**src/rtl/fl_hw_responder_mon.sv**
```systemverilog
// FrameLink sink for accelerated verification: LFSR-driven back-pressure, on-the-fly
// framing checks, frame/byte/length statistics and sticky error flags for software.
module fl_hw_responder_mon #(
    parameter int          DATA_WIDTH        = 64,
    parameter int          DREM_WIDTH        = (DATA_WIDTH > 8) ? $clog2(DATA_WIDTH / 8) : 1,
    parameter int          MAX_FRAME_BYTES   = 16383,
    parameter logic [15:0] LFSR_SEED_DEFAULT = 16'hACE1
) (
    input  logic                  CLK,
    input  logic                  RESET_N,
    input  logic [DATA_WIDTH-1:0] RX_DATA,
    input  logic [DREM_WIDTH-1:0] RX_DREM,
    input  logic                  RX_SOF_N,
    input  logic                  RX_EOF_N,
    input  logic                  RX_SOP_N,
    input  logic                  RX_EOP_N,
    input  logic                  RX_SRC_RDY_N,
    output logic                  RX_DST_RDY_N,
    input  logic                  CFG_ENABLE,
    input  logic [7:0]            CFG_WAIT_THRESH,
    input  logic                  CFG_SEED_LOAD,
    input  logic [15:0]           CFG_SEED,
    input  logic                  ERR_CLR,
    output logic [31:0]           FRAME_CNT,
    output logic [47:0]           BYTE_CNT,
    output logic [15:0]           LAST_FRAME_LEN,
    output logic                  FRAME_DONE,
    output logic [5:0]            ERR,
    output logic [2:0]            ERR_FIRST,
    output logic [1:0]            DBG_STATE
);

    localparam int ACC_W = 17;
    localparam logic [ACC_W-1:0] ACC_SAT = '1;
    localparam logic [ACC_W-1:0] FULL_WORD_BYTES = ACC_W'(DATA_WIDTH / 8);

    // Debug encoding seen on DBG_STATE: 0 = IDLE, 1 = IN_PART, 2 = GAP.
    typedef enum logic [1:0] {
        ST_IDLE    = 2'd0,
        ST_IN_PART = 2'd1,
        ST_GAP     = 2'd2
    } state_t;

    state_t           state;
    logic [15:0]      lfsr;
    logic [ACC_W-1:0] frame_acc;
    logic             ovf_seen;

    logic             xfer, sof, eof, sop, eop;
    logic [ACC_W-1:0] word_bytes, acc_base, acc_next;
    logic [ACC_W:0]   acc_sum;
    logic             acc_over, ovf_prior;
    logic [5:0]       err_raw, err_set, err_base;
    logic [2:0]       first_idx;
    state_t           state_next;
    logic             unused_data;

    // Handshake: a word transfers on a rising CLK edge where RX_SRC_RDY_N and
    // RX_DST_RDY_N are both low; every other cycle leaves the FSM and counters alone.
    assign xfer = ~RX_SRC_RDY_N & ~RX_DST_RDY_N;
    assign sof  = ~RX_SOF_N;
    assign eof  = ~RX_EOF_N;
    assign sop  = ~RX_SOP_N;
    assign eop  = ~RX_EOP_N;

    assign unused_data = ^{RX_DATA, 1'b0};
    assign DBG_STATE   = state;

    always_comb begin
        word_bytes = RX_EOP_N ? FULL_WORD_BYTES
                              : {{(ACC_W-DREM_WIDTH){1'b0}}, RX_DREM} + 17'd1;
        // SOF restarts the frame length, so its own bytes start a fresh count.
        acc_base   = sof ? '0 : frame_acc;
        acc_sum    = {1'b0, acc_base} + {1'b0, word_bytes};
        acc_next   = acc_sum[ACC_W] ? ACC_SAT : acc_sum[ACC_W-1:0];
        acc_over   = acc_next > ACC_W'(MAX_FRAME_BYTES);
        ovf_prior  = sof ? 1'b0 : ovf_seen;

        err_raw    = '0;
        err_raw[0] = (sof & ~sop) | (eof & ~eop);
        err_raw[1] = sof & (state != ST_IDLE);
        err_raw[2] = ~sof & (state == ST_IDLE);
        err_raw[3] = sop & (state == ST_IN_PART);
        err_raw[4] = ~sop & (state == ST_GAP);
        err_raw[5] = acc_over & ~ovf_prior;
        err_set    = xfer ? err_raw : '0;
        err_base   = ERR_CLR ? '0 : ERR;

        first_idx = '0;
        for (int i = 5; i >= 0; i--) begin
            if (err_set[i]) first_idx = 3'(i);
        end

        if (eof)      state_next = ST_IDLE;
        else if (eop) state_next = ST_GAP;
        else          state_next = ST_IN_PART;
    end

    always_ff @(posedge CLK or negedge RESET_N) begin
        if (!RESET_N) begin
            state          <= ST_IDLE;
            lfsr           <= LFSR_SEED_DEFAULT;
            RX_DST_RDY_N   <= 1'b1;
            frame_acc      <= '0;
            ovf_seen       <= 1'b0;
            FRAME_CNT      <= '0;
            BYTE_CNT       <= '0;
            LAST_FRAME_LEN <= '0;
            FRAME_DONE     <= 1'b0;
            ERR            <= '0;
            ERR_FIRST      <= '0;
        end else begin
            RX_DST_RDY_N <= ~(CFG_ENABLE & (lfsr[7:0] >= CFG_WAIT_THRESH));
            if (CFG_SEED_LOAD)
                lfsr <= (CFG_SEED == 16'd0) ? 16'h0001 : CFG_SEED;
            else
                lfsr <= {lfsr[14:0], lfsr[15] ^ lfsr[13] ^ lfsr[12] ^ lfsr[10]};

            FRAME_DONE <= xfer & eof;
            ERR        <= err_base | err_set;
            if ((err_base == 6'd0) && (err_set != 6'd0))
                ERR_FIRST <= first_idx;
            else if (ERR_CLR)
                ERR_FIRST <= 3'd0;

            if (xfer) begin
                state     <= state_next;
                frame_acc <= acc_next;
                ovf_seen  <= ovf_prior | acc_over;
                BYTE_CNT  <= BYTE_CNT + {31'd0, word_bytes};
                if (eof) begin
                    FRAME_CNT      <= FRAME_CNT + 32'd1;
                    LAST_FRAME_LEN <= acc_next[ACC_W-1] ? 16'hFFFF : acc_next[15:0];
                end
            end
        end
    end

endmodule

```
**config.mk**
```make
export PLATFORM = ihp-sg13g2
export DESIGN_NAME = fl_hw_responder_mon
export DESIGN_NICKNAME = d
export VERILOG_FILES = /design/src/rtl/fl_hw_responder_mon.sv
export SDC_FILE = /design/constraint.sdc
export NUM_CORES = 1
export LEC_CHECK = 0
export BUFFER_PORTS_ARGS = -buffer_cell sg13g2_buf_2
export CORE_UTILIZATION = 40
export DETAILED_ROUTE_END_ITERATION = 12
export GPL_TIMING_DRIVEN = 0
export PLACE_DENSITY = 0.73
export SYNTH_ARGS = -nofsm -noshare
export SYNTH_HDL_FRONTEND = slang
export SYNTH_SLANG_ARGS = --single-unit
```
**constraint.sdc**
```tcl
create_clock -name CLK -period 2 [get_ports CLK]
set_clock_uncertainty 0.2 [all_clocks]
set_input_delay 0.4 -clock CLK [delete_from_list [all_inputs] [get_ports CLK]]
set_output_delay 0.4 -clock CLK [all_outputs]
set_load 0.1 [all_outputs]
```
==> metrics.txt <==
DR iter-0 viols 326; Routability Congestion 0.5317; Tap Count 0; area delta synth->final 25.68%; DP Area 15020 um2; mapped cell area 13370 um2; largest net degree at the start of global routing 17; via count 6371; Die Width 217.8 um; Slew @ Worst Pin 287.2 ps; fin area 16800 um2; fraction of layout cells with a size suffix above 1 23.39%; vias per inst 6.132; CP top delay family compound AO/OA/AOI/OAI gates; multi-input logic area 5659 um2; io pins 210; Bufs and invs on worst path 5; final hold viol count 0; Pleak 1092 nW; Synth Net Count 876; reg-to-reg setup timing slack 100 ps; Worst path max stage delay 170 ps; Clk Tree Root Cell buf_8; commonest non-fill, non-tap cell in the layout buf_2; busiest grt layer Metal2; Metal2 track demand over resource 19.68%; Peak Freq 525.4 MHz; sinks on the clock net 143; Pint 0.007303 W; Hold Path Class in -> reg; FILL cells 1807; cell mode on critical path buf_2; clock buffer depth 3; Avg WL per Cell 27.00 um; Clock H-tree levels 5; yosys warns 1; Post-DRT Antenna Nets 0; minimum clock period after layout 1903 ps; violated checks max-fanout violations; vias in the first global route 6444; Post-Place Cells 966; Metal3 usage 12.15%; P_sw 0.002699 W; grt ovf 0; HPWL Detailed 21620 um; CTS tree done; Sw Ratio 26.98%; Initial Utilization 41.26%; CP Cell Sequence buf_2 > buf_8 > buf_2 > a21o_1 > a221oi_1 > o21ai_1 > a21o_1 > buf_1 > nor4_2 > buf_2 > nand4_1 > xnor2_1; Final Net Count 1127; worst path arrival time 1960 ps; global-route wire length before repair 43080 um; Remaining DRCs 0; clk slew on worst S/H paths 30 ps; status finished with violations; synthesized instance count 775; die area 47450 um2; post-synthesis sequential area ratio 52.40%; type of origin of the critical path primary input; TritonRoute pass-1 iters 5; Yosys cell types 34; Comb power frac 20.2%; Final setup viols 0; commonest non-fill, non-tap cells in the layout 158 x buf_2, 136 x dfrbpq_1, 71 x nand2_1, 70 x buf_1, 70 x inv_1; initial antenna violation count 0; Critical Path RT 2060 ps; GRT Resource Usage Total 7.796%; relative slew slack 88.54%; buffers added on ports 141; number of antenna diodes 0; Clock Latency Late Sink 380 ps; Pins Over Slew Limit 0; pins over their fanout limit 1; CP Class in -> reg; Yosys reg bits 143; Max Cap Viol 0; Mean Syn Cell Area 17.25 um2; post-synth top area share 52.40%; worst vdd ir 10.54 mV; Worst path slowest cell a221oi_1; Setup TNS 0 ps; cts bufs inserted 49; Post-Layout Cell Count 1039; Power per Cell Area 595.3 nW/um2; total wire length 28060 um; synth top area cells dfrbpq_1 52%, xnor2_1 7.1%, o21ai_1 4.1%; Die H 217.8 um; Worst Path Max Fanout 8; Metal4 Usage GRT 0.1759%; fin crit share 95.17%; row count 47; core area 32410 um2; CP Capture Type flop; clock power share 34.2%; register area 7018 um2; Seq pwr share 45.6%; Synth area leader dfrbpq_1
layer usage:
layer	wire, um	up-vias
Metal5	86	-
Metal4	1157	11
Metal1	-	3254
Metal3	12090	187
Metal2	14730	2919
final timing paths:
check                                         start                        end  depth (start not counted)
max in group asynchronous                   RESET_N   BYTE_CNT[15]$_DFFE_PN0P_                          6
min                                        RX_EOP_N   DBG_STATE[0]$_DFFE_PN0P_                          3
max                                      RX_DREM[0]   BYTE_CNT[44]$_DFFE_PN0P_                         12
min in group asynchronous                   RESET_N    BYTE_CNT[5]$_DFFE_PN0P_                          3
max reg2reg                FRAME_CNT[1]$_DFFE_PN0P_  FRAME_CNT[26]$_DFFE_PN0P_                         10
min reg2reg                BYTE_CNT[47]$_DFFE_PN0P_   BYTE_CNT[47]$_DFFE_PN0P_                          1
tightest hold or removal path, stage by stage:
cell and delay (ps):
buf_8 60, nand3_1 40, o21ai_1 60
area by class of cell:
cell class	count	share of cell area, %
buffer	44	2.613
multi-input combinational	531	33.68
clock inverter	15	0.4859
inverter	57	1.868
timing repair buffer	200	10.64
sequential	143	41.77
clock buffer	49	8.952
timing repair:
action | 4_1_cts | 5_1_grt
hold buffers | 4 | 0
setup endpoints to repair | 46 | 52
pin swaps | 2 | 8
endpoints found under the hold margin | 4 | 0
resized for setup | 9 | 14
setup buffers | 1 | 4
cells by family after synthesis:
| logic type | after synthesis | synth area share (%) |
|---|---|---|
| AOI/OAI and AO/OA | 132 | 9.726 |
| xor gates and xnor gates | 95 | 10.31 |
| and+or+nand+nor | 288 | 19.79 |
| muxes | 16 | 2.171 |
| buffers and inverters | 101 | 5.605 |
| DFF | 143 | 52.40 |
synthesized netlist by cell type (all sizes together):
cell type  instances
a21o               9
a21oi             40
a221oi             7
a22oi             15
and2              16
and3               6
and4               9
buf               44
dfrbpq           143
inv               57
mux2              16
nand2             71
nand2b            20
nand3             27
nand3b             4
nand4             25
nor2              46
nor2b              8
nor3              28
nor4              13
o21ai             61
or2                9
or3                3
or4                3
xnor2             65
xor2              30
power by group through the flow:
stage / sequential (W) / combinational [W] / clock, W
after detailed placement: 0.00459 / 0.00201 / 0
after CTS: 0.00456 / 0.00203 / 0.00346
final: 0.00456 / 0.00202 / 0.00342
after global routing: 0.00459 / 0.00215 / 0.00360
after floorplan: 0.00543 / 0.000649 / 0
after global placement: 0.00460 / 0.00196 / 0
registers in the layout, indices dropped and copies added, names as in the netlist:
name / flops
FRAME_DONE: 1
DBG_STATE: 2
LAST_FRAME_LEN: 16
ovf_seen: 1
FRAME_CNT: 32
BYTE_CNT: 48
frame_acc: 17
RX_DST_RDY_N: 1
lfsr: 16
ERR_FIRST: 3
ERR: 6
through the flow:
step,utilization [%],setup WS [ps],hold slack (ps),power (W)
floorplan,-,6.226,81.94,0.006079
global placement,45.24,-656.8,66.80,0.006558
detailed placement,46.36,-585.3,67.50,0.006594
CTS,51.63,7.639,12.37,0.01004
global route,51.85,-2.413,32.13,0.01034
finish,51.85,96.58,34.20,0.01000
No activity file was read; power rests on OpenSTA's default activity.
